--- src/rtl/led_pattern_sequencer.sv ---
// led_pattern_sequencer
// Drives four board LEDs through one of four blink patterns. A single
// prescaler produces the tick that paces both the pattern steps and the
// button debouncer. A two-state FSM gates everything on the clock manager's
// lock signal (enable). The current FSM state is exposed on fsm_state
// (0 = IDLE, 1 = RUN).
//
// Pattern encoding on mode: 0 BLINK, 1 CHASE, 2 BINARY, 3 BOUNCE.
// There is no valid/ready traffic on this block: every input is a level,
// and every output is a registered level or a one-cycle pulse (tick).

module led_pattern_sequencer #(
    parameter int TICK_DIV       = 320000,
    parameter int TICK_BITS      = 19,
    parameter int STEP_TICKS     = 10,
    parameter int DEBOUNCE_TICKS = 4
) (
    input  logic       clk,
    input  logic       rst,
    input  logic       enable,
    input  logic       btn,
    output logic       tick,
    output logic [1:0] mode,
    output logic [3:0] led,
    output logic       fsm_state
);

    // Last value of each counter before it wraps or fires.
    localparam logic [TICK_BITS-1:0] PRESC_LAST = TICK_BITS'(TICK_DIV - 1);
    localparam logic [7:0]           STEP_LAST  = 8'(STEP_TICKS - 1);
    localparam logic [3:0]           DEB_LAST   = 4'(DEBOUNCE_TICKS - 1);

    typedef enum logic {
        IDLE = 1'b0,
        RUN  = 1'b1
    } state_t;

    state_t state;
    state_t state_next;

    // Synchronizer for the asynchronous button input.
    logic btn_meta;
    logic btn_sync;

    // Registered datapath state and its next values.
    logic [TICK_BITS-1:0] presc;
    logic [TICK_BITS-1:0] presc_next;
    logic [7:0]           step_cnt;
    logic [7:0]           step_cnt_next;
    logic [3:0]           deb_cnt;
    logic [3:0]           deb_cnt_next;
    logic                 btn_stable;
    logic                 btn_stable_next;
    logic                 dir_up;
    logic                 dir_up_next;
    logic                 tick_next;
    logic [1:0]           mode_next;
    logic [3:0]           led_next;

    // Per-cycle events derived in the next-state logic.
    logic                 press;
    logic                 step_due;
    logic [1:0]           mode_inc;

    assign mode_inc  = mode + 2'd1;
    assign fsm_state = (state == RUN);

    // Starting LED pattern for each mode.
    function automatic logic [3:0] init_pattern(input logic [1:0] m);
        logic [3:0] p;
        case (m)
            2'd0:    p = 4'b1111;
            2'd1:    p = 4'b0001;
            2'd2:    p = 4'b0000;
            default: p = 4'b0001;
        endcase
        return p;
    endfunction

    // Two-flop synchronizer; runs in every state so it is already settled
    // when the FSM enters RUN.
    always_ff @(posedge clk or posedge rst) begin
        if (rst) begin
            btn_meta <= 1'b0;
            btn_sync <= 1'b0;
        end else begin
            btn_meta <= btn;
            btn_sync <= btn_meta;
        end
    end

    // FSM state register.
    always_ff @(posedge clk or posedge rst) begin
        if (rst) begin
            state <= IDLE;
        end else begin
            state <= state_next;
        end
    end

    // Next-state, counter, debounce and pattern logic.
    always_comb begin
        state_next      = state;
        presc_next      = presc;
        step_cnt_next   = step_cnt;
        deb_cnt_next    = deb_cnt;
        btn_stable_next = btn_stable;
        dir_up_next     = dir_up;
        tick_next       = 1'b0;
        mode_next       = mode;
        led_next        = led;
        press           = 1'b0;
        step_due        = 1'b0;

        case (state)
            IDLE: begin
                // Counters parked at zero, LEDs dark, button ignored.
                presc_next    = '0;
                step_cnt_next = '0;
                deb_cnt_next  = '0;
                led_next      = 4'b0000;
                if (enable) begin
                    state_next  = RUN;
                    led_next    = init_pattern(mode);
                    dir_up_next = 1'b1;
                end
            end

            RUN: begin
                if (!enable) begin
                    // Lock lost: go dark on this edge, keep mode and the
                    // debounced level, drop any partial debounce count.
                    state_next    = IDLE;
                    presc_next    = '0;
                    step_cnt_next = '0;
                    deb_cnt_next  = '0;
                    led_next      = 4'b0000;
                end else begin
                    presc_next = (presc == PRESC_LAST) ? '0 : presc + 1'b1;
                    tick_next  = (presc == PRESC_LAST);

                    if (tick) begin
                        // Debounce: the synced level must disagree with the
                        // stable level on DEBOUNCE_TICKS consecutive ticks.
                        if (btn_sync != btn_stable) begin
                            if (deb_cnt == DEB_LAST) begin
                                btn_stable_next = btn_sync;
                                deb_cnt_next    = '0;
                                press           = btn_sync;
                            end else begin
                                deb_cnt_next = deb_cnt + 4'd1;
                            end
                        end else begin
                            deb_cnt_next = '0;
                        end

                        // Step pacing.
                        if (step_cnt == STEP_LAST) begin
                            step_cnt_next = '0;
                            step_due      = 1'b1;
                        end else begin
                            step_cnt_next = step_cnt + 8'd1;
                        end
                    end

                    if (press) begin
                        // A press overrides a coincident step: the new mode
                        // starts from its initial pattern with a fresh step
                        // count. The prescaler keeps its phase.
                        mode_next     = mode_inc;
                        step_cnt_next = '0;
                        led_next      = init_pattern(mode_inc);
                        dir_up_next   = 1'b1;
                    end else if (step_due) begin
                        case (mode)
                            2'd0: led_next = ~led;
                            2'd1: led_next = {led[2:0], led[3]};
                            2'd2: led_next = led + 4'd1;
                            default: begin
                                // Bounce turns around at either end.
                                if (dir_up) begin
                                    if (led == 4'b1000) begin
                                        led_next    = 4'b0100;
                                        dir_up_next = 1'b0;
                                    end else begin
                                        led_next = {led[2:0], 1'b0};
                                    end
                                end else begin
                                    if (led == 4'b0001) begin
                                        led_next    = 4'b0010;
                                        dir_up_next = 1'b1;
                                    end else begin
                                        led_next = {1'b0, led[3:1]};
                                    end
                                end
                            end
                        endcase
                    end
                end
            end

            default: begin
                state_next = IDLE;
            end
        endcase
    end

    // Datapath and output registers.
    always_ff @(posedge clk or posedge rst) begin
        if (rst) begin
            presc      <= '0;
            step_cnt   <= '0;
            deb_cnt    <= '0;
            btn_stable <= 1'b0;
            dir_up     <= 1'b1;
            tick       <= 1'b0;
            mode       <= 2'd0;
            led        <= 4'b0000;
        end else begin
            presc      <= presc_next;
            step_cnt   <= step_cnt_next;
            deb_cnt    <= deb_cnt_next;
            btn_stable <= btn_stable_next;
            dir_up     <= dir_up_next;
            tick       <= tick_next;
            mode       <= mode_next;
            led        <= led_next;
        end
    end

endmodule

--- config.mk ---
export PLATFORM = ihp-sg13g2
export DESIGN_NAME = led_pattern_sequencer
export DESIGN_NICKNAME = d
export VERILOG_FILES = /design/src/rtl/led_pattern_sequencer.sv
export SDC_FILE = /design/constraint.sdc
export NUM_CORES = 1
export LEC_CHECK = 0
export ABC_AREA = 1
export BUFFER_PORTS_ARGS = -buffer_cell sg13g2_buf_4
export CELL_PAD_IN_SITES_DETAIL_PLACEMENT = 0
export CELL_PAD_IN_SITES_GLOBAL_PLACEMENT = 1
export CORE_MARGIN = 25
export CORE_UTILIZATION = 53
export CTS_BUF_LIST = sg13g2_buf_8
export CTS_CLUSTER_DIAMETER = 200
export DETAILED_ROUTE_END_ITERATION = 12
export PLACE_DENSITY = 0.95
export SYNTH_ARGS = -nofsm -noshare
export SYNTH_HDL_FRONTEND = slang
export SYNTH_SLANG_ARGS = --single-unit
--- constraint.sdc ---
create_clock -name clk -period 3.3 [get_ports clk]
set_input_delay 0.165 -clock clk [delete_from_list [all_inputs] [get_ports clk]]
set_output_delay 0.165 -clock clk [all_outputs]
set_load 0.1 [all_outputs]
==> results of run 1 <==
## area by class of cell
| type | count | area (µm²) |
|---|---|---|
| repair buffers | 21 | 232 |
| flip-flops and latches | 43 | 2110 |
| inverters | 44 | 240 |
| fillers | 401 | 2740 |
| clock buffers | 9 | 212 |
| multi-input cells | 166 | 1510 |
| clock inverters | 5 | 27.2 |
## stage by stage
stage / utilization [%] / instance area, µm²
4_1_cts: 61.2 / 4320
6_report: 61.2 / 4320
3_3_place_gp: 57.8 / 4080
5_1_grt: 61.2 / 4320
3_5_place_dp: 57.8 / 4080
2_1_floorplan: - / 3870
## logic make-up (layout without fill, tap and decap cells)
kind of cell,Yosys count,after routing,share of synthesized area [%]
buffers and inverters,46,79,6.57
AND/OR/NAND/NOR,126,126,28.0
flip-flops,43,43,54.5
XOR/XNOR,5,5,1.88
AO/OA/AOI/OAI,35,35,9.05
## power breakdown
part           internal, mW  switching [mW]
clock                 0.205           0.133
combinational        0.0167          0.0421
sequential            0.710         0.00659
## cell usage after synthesis
library cell	count
and3_1	3
a221oi_1	3
o21ai_1	13
nand3_1	10
nor3_1	23
or3_1	1
nor2b_1	1
dfrbpq_1	43
xnor2_1	5
nor2_1	41
and2_1	2
inv_1	44
nand2b_1	3
nand4_1	7
nor2b_2	1
a21o_1	2
nand2_1	26
buf_1	2
a22oi_1	5
nor3_2	3
nor4_1	5
a21oi_1	12
## state kept, by name, indices dropped and copies added (netlist names)
signal	cells
dir_up	1
led	4
step_cnt	8
mode	2
btn_meta	1
tick	1
btn_sync	1
btn_stable	1
fsm_state	1
deb_cnt	4
presc	19
## cells in the final DEF, fill, tap and decap left out
master and n:
or3_1 1, buf_1 10, o21ai_1 13, nor2_1 41
and3_1 3, nor2b_1 1, nand4_1 7, nor4_1 5
a21o_1 2, buf_8 9, nand2b_1 3, nor3_1 23
a221oi_1 3, nor3_2 3, nand3_1 10, dfrbpq_1 43
a21oi_1 12, nor2b_2 1, buf_4 11, nand2_1 26
a22oi_1 5, inv_1 49, and2_1 2, xnor2_1 5
## how the worst max path moves through the flow
stage                     depth (start not counted)  slack (ns)      start        end
after floorplan                                   7        1.82  fsm_state     led[0]
after global placement                            9        1.68   presc[0]  presc[18]
after detailed placement                          9        1.61   presc[0]  presc[18]
after CTS                                         9        1.61   presc[0]  presc[18]
after global routing                              9        1.40   presc[0]  presc[18]
final                                             9        1.62   presc[0]  presc[18]
## metal layers
layer,share of wire [%],track usage (%)
Metal4,0.44,0
Metal5,0,0
Metal3,47,7.75
Metal2,53,11.4
==> results.ini, run 1 <==
[clock_network]
cts_setup_buffers = 0
cts_resized = 0
clock_latency_ns = 0.17
cts_hold_buf = 0
htreeDepth = 3
clk_pin_slew_ns = 0.03
ctsLongestPathBuffers = 2
cts_buffers = 9
cts.sinks = 43
root_buffer = buf_8
tritoncts = done

[die]
ios = 12
n_tap_cell = 0
num_rows = 22
die_y_um = 135
start_util_pct = 54.7
die_area_mm2 = 0.0183
die_w_um = 135
coreArea_mm2 = 0.00707

[drt]
wl_metal3_mm = 2.68
wl_metal4_um = 25
wl_per_cell_um = 19.8
wl_metal2_mm = 3.00
viasPerCell = 5.92
drc = 0
wirelength_mm = 5.70
drt_iter0_drc = 110
ant_nets = 0
first_pass_iters = 4
vias = 1706

[logic_synthesis]
avgSynthCellArea_um2 = 15.2
netlist.area_leader.share_pct = 54.5
ys_types = 22
syn-cell-area_mm2 = 0.00387
synth_top_cells_by_area = dfrbpq_1, nor2_1, inv_1
yosys_warnings = 1
ys_ff_latch = 43
synth_area_leader_cell = dfrbpq_1
syn_inst = 255
syn_nets = 259
synth-seq-area-share_pct = 54.5

[place]
gp_congestion = 0.492
dp_hpwl_mm = 4.27
port-buffer-count = 11
place_inst = 274
dp_worst_setup_slack_ns = 1.61

[critical_path]
cp.buffers_inverters = 0
cp_cell_sequence = nand3_1 > nor3_2 > nand4_1 > nor3_2 > nand4_1 > nor3_2 > nand3_1 > nand2_1 > nor2b_2
r2r_setup_slack_ns = 1.62
endpoint_kind = register
r2r_cells = 9
r2r-end = presc[18]
cp-start-kind = register
crit_fanout = 5
cp_common_cell = nor3_2
cpPeakStageDelay_ns = 0.23
reg2reg_from = presc[0]
crit_type = register to register
cpMaxStageDelayCell = nand4_1
arrival_ns = 1.73
cp.required_ns = 3.35
cp_top_family = simple AND/OR/NAND/NOR gates

[global_routing]
grt_pass1_vias = 1798
overflow = 0
grt_max_degree = 9
grt_util_all_layers_pct = 4.69
grt_pass1_wl_mm = 9.91
antenna_found_initial = 0

[hold_path]
min_path_cells = 1
hold_class = input pin to register
whs_endpoint = btn_meta
hold_path.startpoint = btn

[power]
irDropWorstVdd_v = 0.00356
p_leak_nw = 185
p_total_mw = 1.11
power.density_mw_per_mm2 = 258

[sta]
max-slew-margin-rel_pct = 86.4
worst_pin_slew_ns = 0.340
final.setup_skew_ns = 0.00325
fmax_ghz = 0.594
min_period_ns = 1.68
drv_fanout = 0
slew_violations = 0
timing.final.ws_setup_ns = 1.62
finalCritPeriodShare_pct = 51.0
hold_viol_final = 0
holdWs_ns = 0.0825
setup_viol = 0
tns_ns = 0
rsz0062_at_grt = false

[finish]
drive_gt1_share_pct = 8.33
fin_cells = 288
num_antenna_cells = 0
num-nets-final = 289
syn2layout_area_growth_pct = 11.8

[run]
drv_cap = 0

[run_status]
status = completed

No activity file was read; power rests on OpenSTA's default activity.
==> run 2: changes to the inputs <==
--- a/config.mk
+++ b/config.mk
@@ -10,11 +10,11 @@
 export CELL_PAD_IN_SITES_DETAIL_PLACEMENT = 0
 export CELL_PAD_IN_SITES_GLOBAL_PLACEMENT = 1
 export CORE_MARGIN = 25
-export CORE_UTILIZATION = 53
+export CORE_UTILIZATION = 44
 export CTS_BUF_LIST = sg13g2_buf_8
 export CTS_CLUSTER_DIAMETER = 200
 export DETAILED_ROUTE_END_ITERATION = 12
-export PLACE_DENSITY = 0.95
+export PLACE_DENSITY = 0.9
 export SYNTH_ARGS = -nofsm -noshare
 export SYNTH_HDL_FRONTEND = slang
 export SYNTH_SLANG_ARGS = --single-unit
==> constraint.sdc (replaced) <==
create_clock -name clk -period 1.5 [get_ports clk]
set_input_delay 0.075 -clock clk [delete_from_list [all_inputs] [get_ports clk]]
set_output_delay 0.075 -clock clk [all_outputs]
set_load 0.1 [all_outputs]
==> results.ini, run 2 (synthesized netlist as in run 1, its figures left out) <==
[clock_network]
cts.sinks = 43  ; unchanged
tritoncts = done  ; unchanged
htreeDepth = 3  ; unchanged
cts_buffers = 9  ; unchanged
clock_latency_ns = 0.17  ; about the same
clk_pin_slew_ns = 0.03  ; about the same
root_buffer = buf_8  ; unchanged
ctsLongestPathBuffers = 2  ; unchanged

[sta]
setup_viol = 0  ; unchanged
fmax_ghz = 0.685  ; was 0.594 GHz
min_period_ns = 1.46  ; was 1.68 ns
max-slew-margin-rel_pct = 87.2  ; was 86.4%
final.setup_skew_ns = 0.00206  ; was 0.00325 ns
slew_violations = 0  ; unchanged
hold_viol_final = 0  ; unchanged
timing.final.ws_setup_ns = 0.0399  ; was 1.62 ns
drv_fanout = 0  ; unchanged
worst_pin_slew_ns = 0.322  ; was 0.340 ns
finalCritPeriodShare_pct = 97.3  ; was 51.0%
rsz0062_at_grt = true  ; was false

[power]
irDropWorstVdd_v = 0.00851  ; was 0.00356 V
p_switching_mw = 0.393  ; was 0.182 mW
p_leak_nw = 271  ; was 185 nW
clockPowerShare_pct = 30.0  ; was 30.4%
power.density_mw_per_mm2 = 546  ; was 258 mW/mm²
comb_power_share_pct = 5.6  ; was 5.3%
p_sw_share_pct = 16.1  ; was 16.4%
p_int_mw = 2.05  ; was 0.931 mW
seq_power_share_pct = 64.4  ; was 64.3%

[drt]
viasPerCell = 5.86  ; was 5.92
wl_metal3_mm = 2.51  ; was 2.68 mm
wl_metal2_mm = 3.28  ; was 3.00 mm
ant_nets = 0  ; unchanged
drc = 0  ; unchanged
first_pass_iters = 4  ; unchanged
wirelength_mm = 5.90  ; was 5.70 mm
vias = 1787  ; was 1706
wl_metal4_um = 116  ; was 25 µm
drt_iter0_drc = 132  ; was 110
wl_per_cell_um = 19.3  ; was 19.8 µm

[critical_path]
arrival_ns = 1.51  ; was 1.73 ns
reg2reg_from = presc[0]  ; unchanged
r2r_cells = 9  ; unchanged
cpMaxStageDelayCell = dfrbpq_2  ; was nand4_1
endpoint_kind = register  ; unchanged
cp_cell_sequence = nand3_1 > nor3_2 > nand4_1 > nor3_2 > nand4_1 > nor3_2 > nand3_1 > nand2_1 > nor2b_2  ; unchanged
crit_fanout = 5  ; unchanged
cpPeakStageDelay_ns = 0.19  ; was 0.23 ns
r2r-end = presc[18]  ; unchanged
cp_common_cell = nor3_2  ; unchanged
crit_type = register to register  ; unchanged
cp-start-kind = register  ; unchanged
r2r_setup_slack_ns = 0.04  ; was 1.62 ns
cp.required_ns = 1.55  ; was 3.35 ns

[place]
place_area_mm2 = 0.00416  ; was 0.00408 mm²
port-buffer-count = 11  ; unchanged
dp_worst_setup_slack_ns = 0.0463  ; was 1.61 ns
gp_congestion = 0.462  ; was 0.492
dp_hpwl_mm = 4.43  ; was 4.27 mm
place_inst = 283  ; was 274

[run_status]
status = completed  ; unchanged

[hold_path]
whs_endpoint = btn_sync  ; was btn_meta
hold_class = register to register  ; was input pin to register
min_path_cells = 0  ; was 1
hold_path.startpoint = btn_meta  ; was btn

[finish]
num_antenna_cells = 0  ; unchanged
fin_area_mm2 = 0.00448  ; was 0.00432 mm²
syn2layout_area_growth_pct = 15.9  ; was 11.8%
fillerInstances = 464  ; was 401
layout_common_cells = inv_1, dfrbpq_1, nor2_1, nand2_1, buf_1  ; was inv_1, dfrbpq_1, nor2_1, nand2_1, nor3_1
regMostFlops = presc  ; unchanged
drive_gt1_share_pct = 8.85  ; was 8.33%
num-nets-final = 306  ; was 289
largest_reg_flops = 19  ; unchanged
fin_cells = 305  ; was 288
layout_commonest_cell = inv_1  ; unchanged
reg_top3 = presc (19), step_cnt (8)  ; unchanged

[global_routing]
antenna_found_initial = 0  ; unchanged
grt_util_all_layers_pct = 4.23  ; was 4.69%
grt_pass1_wl_mm = 9.82  ; was 9.91 mm
grt_max_degree = 9  ; unchanged
grt_pass1_vias = 1761  ; was 1798
overflow = 0  ; unchanged

[die]
ios = 12  ; unchanged
num_rows = 24  ; was 22
start_util_pct = 45.8  ; was 54.7%
coreArea_mm2 = 0.00845  ; was 0.00707 mm²
die_area_mm2 = 0.0207  ; was 0.0183 mm²
die_w_um = 144  ; was 135 µm
die_y_um = 144  ; was 135 µm
n_tap_cell = 0  ; unchanged

[run]
drv_cap = 0  ; unchanged

## run 2: changes by cell type in the layout (fill, tap and decap cells not counted), sizes merged
cell	previous run	this run
buf	30	45
dlygate4sd3	0	2
## run 2: how the worst max path moves through the flow
stage          startpoint         to  slack [ns]  cells after the start
2_1_floorplan   fsm_state     led[0]        0.02                      7
3_3_place_gp     presc[0]  presc[18]        0.11                      9
4_1_cts          presc[0]  presc[18]        0.04                      9
6_report         presc[0]  presc[18]        0.04                      9
3_5_place_dp     presc[0]  presc[18]        0.05                      9
5_1_grt          presc[0]  presc[18]       -0.14                      9
## run 2: power by group through the flow
stage / Clock (mW) / Sequential [mW] / Combinational, mW
6_report: 0.736 / 1.58 / 0.137
5_1_grt: 0.802 / 1.58 / 0.150
4_1_cts: 0.757 / 1.57 / 0.137
3_5_place_dp: 0 / 1.59 / 0.133
3_3_place_gp: 0 / 1.59 / 0.133
2_1_floorplan: 0 / 1.62 / 0.0558
## run 2: stage by stage
stage	setup TNS (ns)	hold slack, ns	util (%)	power [mW]
2_1_floorplan	0	0.107	-	1.68
3_3_place_gp	0	0.168	49.2	1.72
3_5_place_dp	0	0.167	49.2	1.72
4_1_cts	0	0.200	52.4	2.47
5_1_grt	-0.501	0.202	53.0	2.53
6_report	0	0.200	53.0	2.45
## run 2: critical path, delay by kind of cell (launching register included)
kind             cells  cell delay [ns]
DFF                  1             0.19
and+or+nand+nor      9             1.14
## run 2: final cells by class
class | count | area, µm² | share of cell area, %
Timing Repair Buffer | 38 | 381 | 8.50
Inverter | 44 | 240 | 5.34
Clock buffer | 9 | 212 | 4.74
Sequential cell | 43 | 2110 | 47.0
Clock inverter | 5 | 27.2 | 0.607
Multi-Input combinational cell | 166 | 1510 | 33.8
## run 2: timing repair
action,4_1_cts,5_1_grt
hold buffers,2,0
endpoints found under the setup margin,0,6
gates resized for setup,0,2
hold endpoints to repair,2,0
setup buffers,0,6
## run 2: routing by layer
| metal | global-route usage, % | share of wire (%) |
|---|---|---|
| Metal4 | 0 | 2.0 |
| Metal5 | 0 | 0 |
| Metal2 | 10.6 | 56 |
| Metal3 | 6.80 | 43 |
==> run 3: changes to the inputs <==
--- a/config.mk
+++ b/config.mk
@@ -12,9 +12,10 @@
 export CORE_MARGIN = 25
 export CORE_UTILIZATION = 44
 export CTS_BUF_LIST = sg13g2_buf_8
-export CTS_CLUSTER_DIAMETER = 200
+export CTS_CLUSTER_DIAMETER = 150
 export DETAILED_ROUTE_END_ITERATION = 12
 export PLACE_DENSITY = 0.9
+export RECOVER_POWER = 100
 export SYNTH_ARGS = -nofsm -noshare
 export SYNTH_HDL_FRONTEND = slang
 export SYNTH_SLANG_ARGS = --single-unit
==> results.ini, run 3 (synthesized netlist as in run 1, its figures left out) <==
[sta]
slew_violations = 0  ; unchanged
max-slew-margin-rel_pct = 82.9  ; was 87.2%
setup_viol = 0  ; unchanged
final.setup_skew_ns = 0.00280  ; was 0.00206 ns
hold_viol_final = 0  ; unchanged
fmax_ghz = 0.684  ; was 0.685 GHz
worst_pin_slew_ns = 0.430  ; was 0.322 ns
timing.final.ws_setup_ns = 0.0385  ; was 0.0399 ns
rsz0062_at_grt = true  ; unchanged
drv_fanout = 0  ; unchanged
min_period_ns = 1.46  ; about the same
finalCritPeriodShare_pct = 97.4  ; was 97.3%

[clock_network]
cts.sinks = 43  ; unchanged
tritoncts = done  ; unchanged
clock_latency_ns = 0.17  ; about the same
cts_buffers = 9  ; unchanged
htreeDepth = 3  ; unchanged
clk_pin_slew_ns = 0.03  ; about the same
root_buffer = buf_8  ; unchanged
ctsLongestPathBuffers = 2  ; unchanged

[die]
n_tap_cell = 0  ; unchanged
die_w_um = 144  ; unchanged
start_util_pct = 45.8  ; unchanged
die_y_um = 144  ; unchanged
ios = 12  ; unchanged
die_area_mm2 = 0.0207  ; unchanged
coreArea_mm2 = 0.00845  ; unchanged
num_rows = 24  ; unchanged

[place]
gp_congestion = 0.462  ; unchanged
place_inst = 283  ; unchanged
dp_worst_setup_slack_ns = 0.0463  ; unchanged
place_area_mm2 = 0.00416  ; unchanged
dp_hpwl_mm = 4.43  ; unchanged
port-buffer-count = 11  ; unchanged

[critical_path]
endpoint_kind = register  ; unchanged
cp_top_family = simple AND/OR/NAND/NOR gates  ; unchanged
cp.required_ns = 1.55  ; about the same
crit_fanout = 5  ; unchanged
r2r-end = presc[18]  ; unchanged
cpPeakStageDelay_ns = 0.19  ; about the same
cp.buffers_inverters = 0  ; unchanged
cp_common_cell = nor3_2  ; unchanged
crit_type = register to register  ; unchanged
reg2reg_from = presc[0]  ; unchanged
r2r_cells = 9  ; unchanged
cp_cell_sequence = nand3_1 > nor3_2 > nand4_1 > nor3_2 > nand4_1 > nor3_2 > nand3_1 > nand2_1 > nor2b_2  ; unchanged
cpMaxStageDelayCell = dfrbpq_2  ; unchanged
arrival_ns = 1.51  ; about the same
cp-start-kind = register  ; unchanged
r2r_setup_slack_ns = 0.04  ; about the same

[finish]
fin_cells = 305  ; unchanged
reg_top3 = presc (19), step_cnt (8)  ; unchanged
layout_common_cells = inv_1, dfrbpq_1, nor2_1, buf_1, nand2_1  ; was inv_1, dfrbpq_1, nor2_1, nand2_1, buf_1
fillerInstances = 471  ; was 464
num_antenna_cells = 0  ; unchanged
fin_area_mm2 = 0.00441  ; was 0.00448 mm²
drive_gt1_share_pct = 4.92  ; was 8.85%
syn2layout_area_growth_pct = 14.0  ; was 15.9%
num-nets-final = 306  ; unchanged
largest_reg_flops = 19  ; unchanged
regMostFlops = presc  ; unchanged
layout_commonest_cell = inv_1  ; unchanged

[global_routing]
grt_pass1_vias = 1761  ; unchanged
grt_pass1_wl_mm = 9.82  ; unchanged
antenna_found_initial = 0  ; unchanged
grt_max_degree = 9  ; unchanged
grt_util_all_layers_pct = 4.23  ; unchanged
overflow = 0  ; unchanged

[run_status]
status = completed  ; unchanged

[drt]
viasPerCell = 5.83  ; was 5.86
first_pass_iters = 4  ; unchanged
wirelength_mm = 5.90  ; about the same
drt_iter0_drc = 143  ; was 132
drc = 0  ; unchanged
wl_metal3_mm = 2.53  ; was 2.51 mm
ant_nets = 0  ; unchanged
vias = 1778  ; was 1787
wl_per_cell_um = 19.3  ; about the same
wl_metal2_mm = 3.24  ; was 3.28 mm
wl_metal4_um = 134  ; was 116 µm

[run]
drv_cap = 0  ; unchanged

[power]
irDropWorstVdd_v = 0.00862  ; was 0.00851 V
power.density_mw_per_mm2 = 553  ; was 546 mW/mm²
p_leak_nw = 273  ; was 271 nW

[hold_path]
hold_class = register to register  ; unchanged
whs_endpoint = btn_sync  ; unchanged
min_path_cells = 0  ; unchanged
hold_path.startpoint = btn_meta  ; unchanged

run 3: cell count changes in the layout (fill, tap and decap cells not counted), sizes merged:
cell / previous run / this run
buf: 45 / 43
dlygate4sd2: 0 / 2
run 3: repair_timing:
item                       in CTS  in global routing
hold endpoints to repair        2                  0
setup endpoints to repair       0                  6
resized for setup               0                  2
hold buffers                    2                  0
setup buffers                   0                  6
run 3: per-layer routing:
layer   up-vias  global-route usage [%]  share of wire (%)
Metal2      767                    10.6                 55
Metal4        0                       0                2.3
Metal1      979                       -                  -
Metal5        -                       0                  0
Metal3       32                    6.80                 43
run 3: layout make-up:
| type | count | area (µm²) | area share [%] |
|---|---|---|---|
| Clock buffer | 9 | 212 | 4.81 |
| Clock inverter | 5 | 27.2 | 0.617 |
| Inverter | 44 | 240 | 5.43 |
| Multi-Input combinational cell | 166 | 1510 | 34.3 |
| Sequential cell | 43 | 2110 | 47.8 |
| Timing Repair Buffer | 38 | 308 | 7.00 |
run 3: stage by stage:
step	utilization, %	TNS, ns	power [mW]	hold WS, ns
2_1_floorplan	-	0	1.68	0.107
3_3_place_gp	49.2	0	1.72	0.168
3_5_place_dp	49.2	0	1.72	0.167
4_1_cts	52.4	0	2.47	0.200
5_1_grt	52.2	-0.501	2.52	0.202
6_report	52.2	0	2.44	0.198
run 3: report_power, final:
group          internal [mW]  switching [mW]  total (mW)
Combinational         0.0333          0.0938       0.127
Clock                  0.450           0.284       0.735
Sequential              1.56          0.0130        1.58
Total                   2.05           0.391        2.44
run 3: worst max path at each step:
stage	start	end	slack [ns]	cells after the start
2_1_floorplan	fsm_state	led[0]	0.02	7
3_3_place_gp	presc[0]	presc[18]	0.11	9
3_5_place_dp	presc[0]	presc[18]	0.05	9
4_1_cts	presc[0]	presc[18]	0.04	9
5_1_grt	presc[0]	presc[18]	-0.14	9
6_report	presc[0]	presc[18]	0.04	9
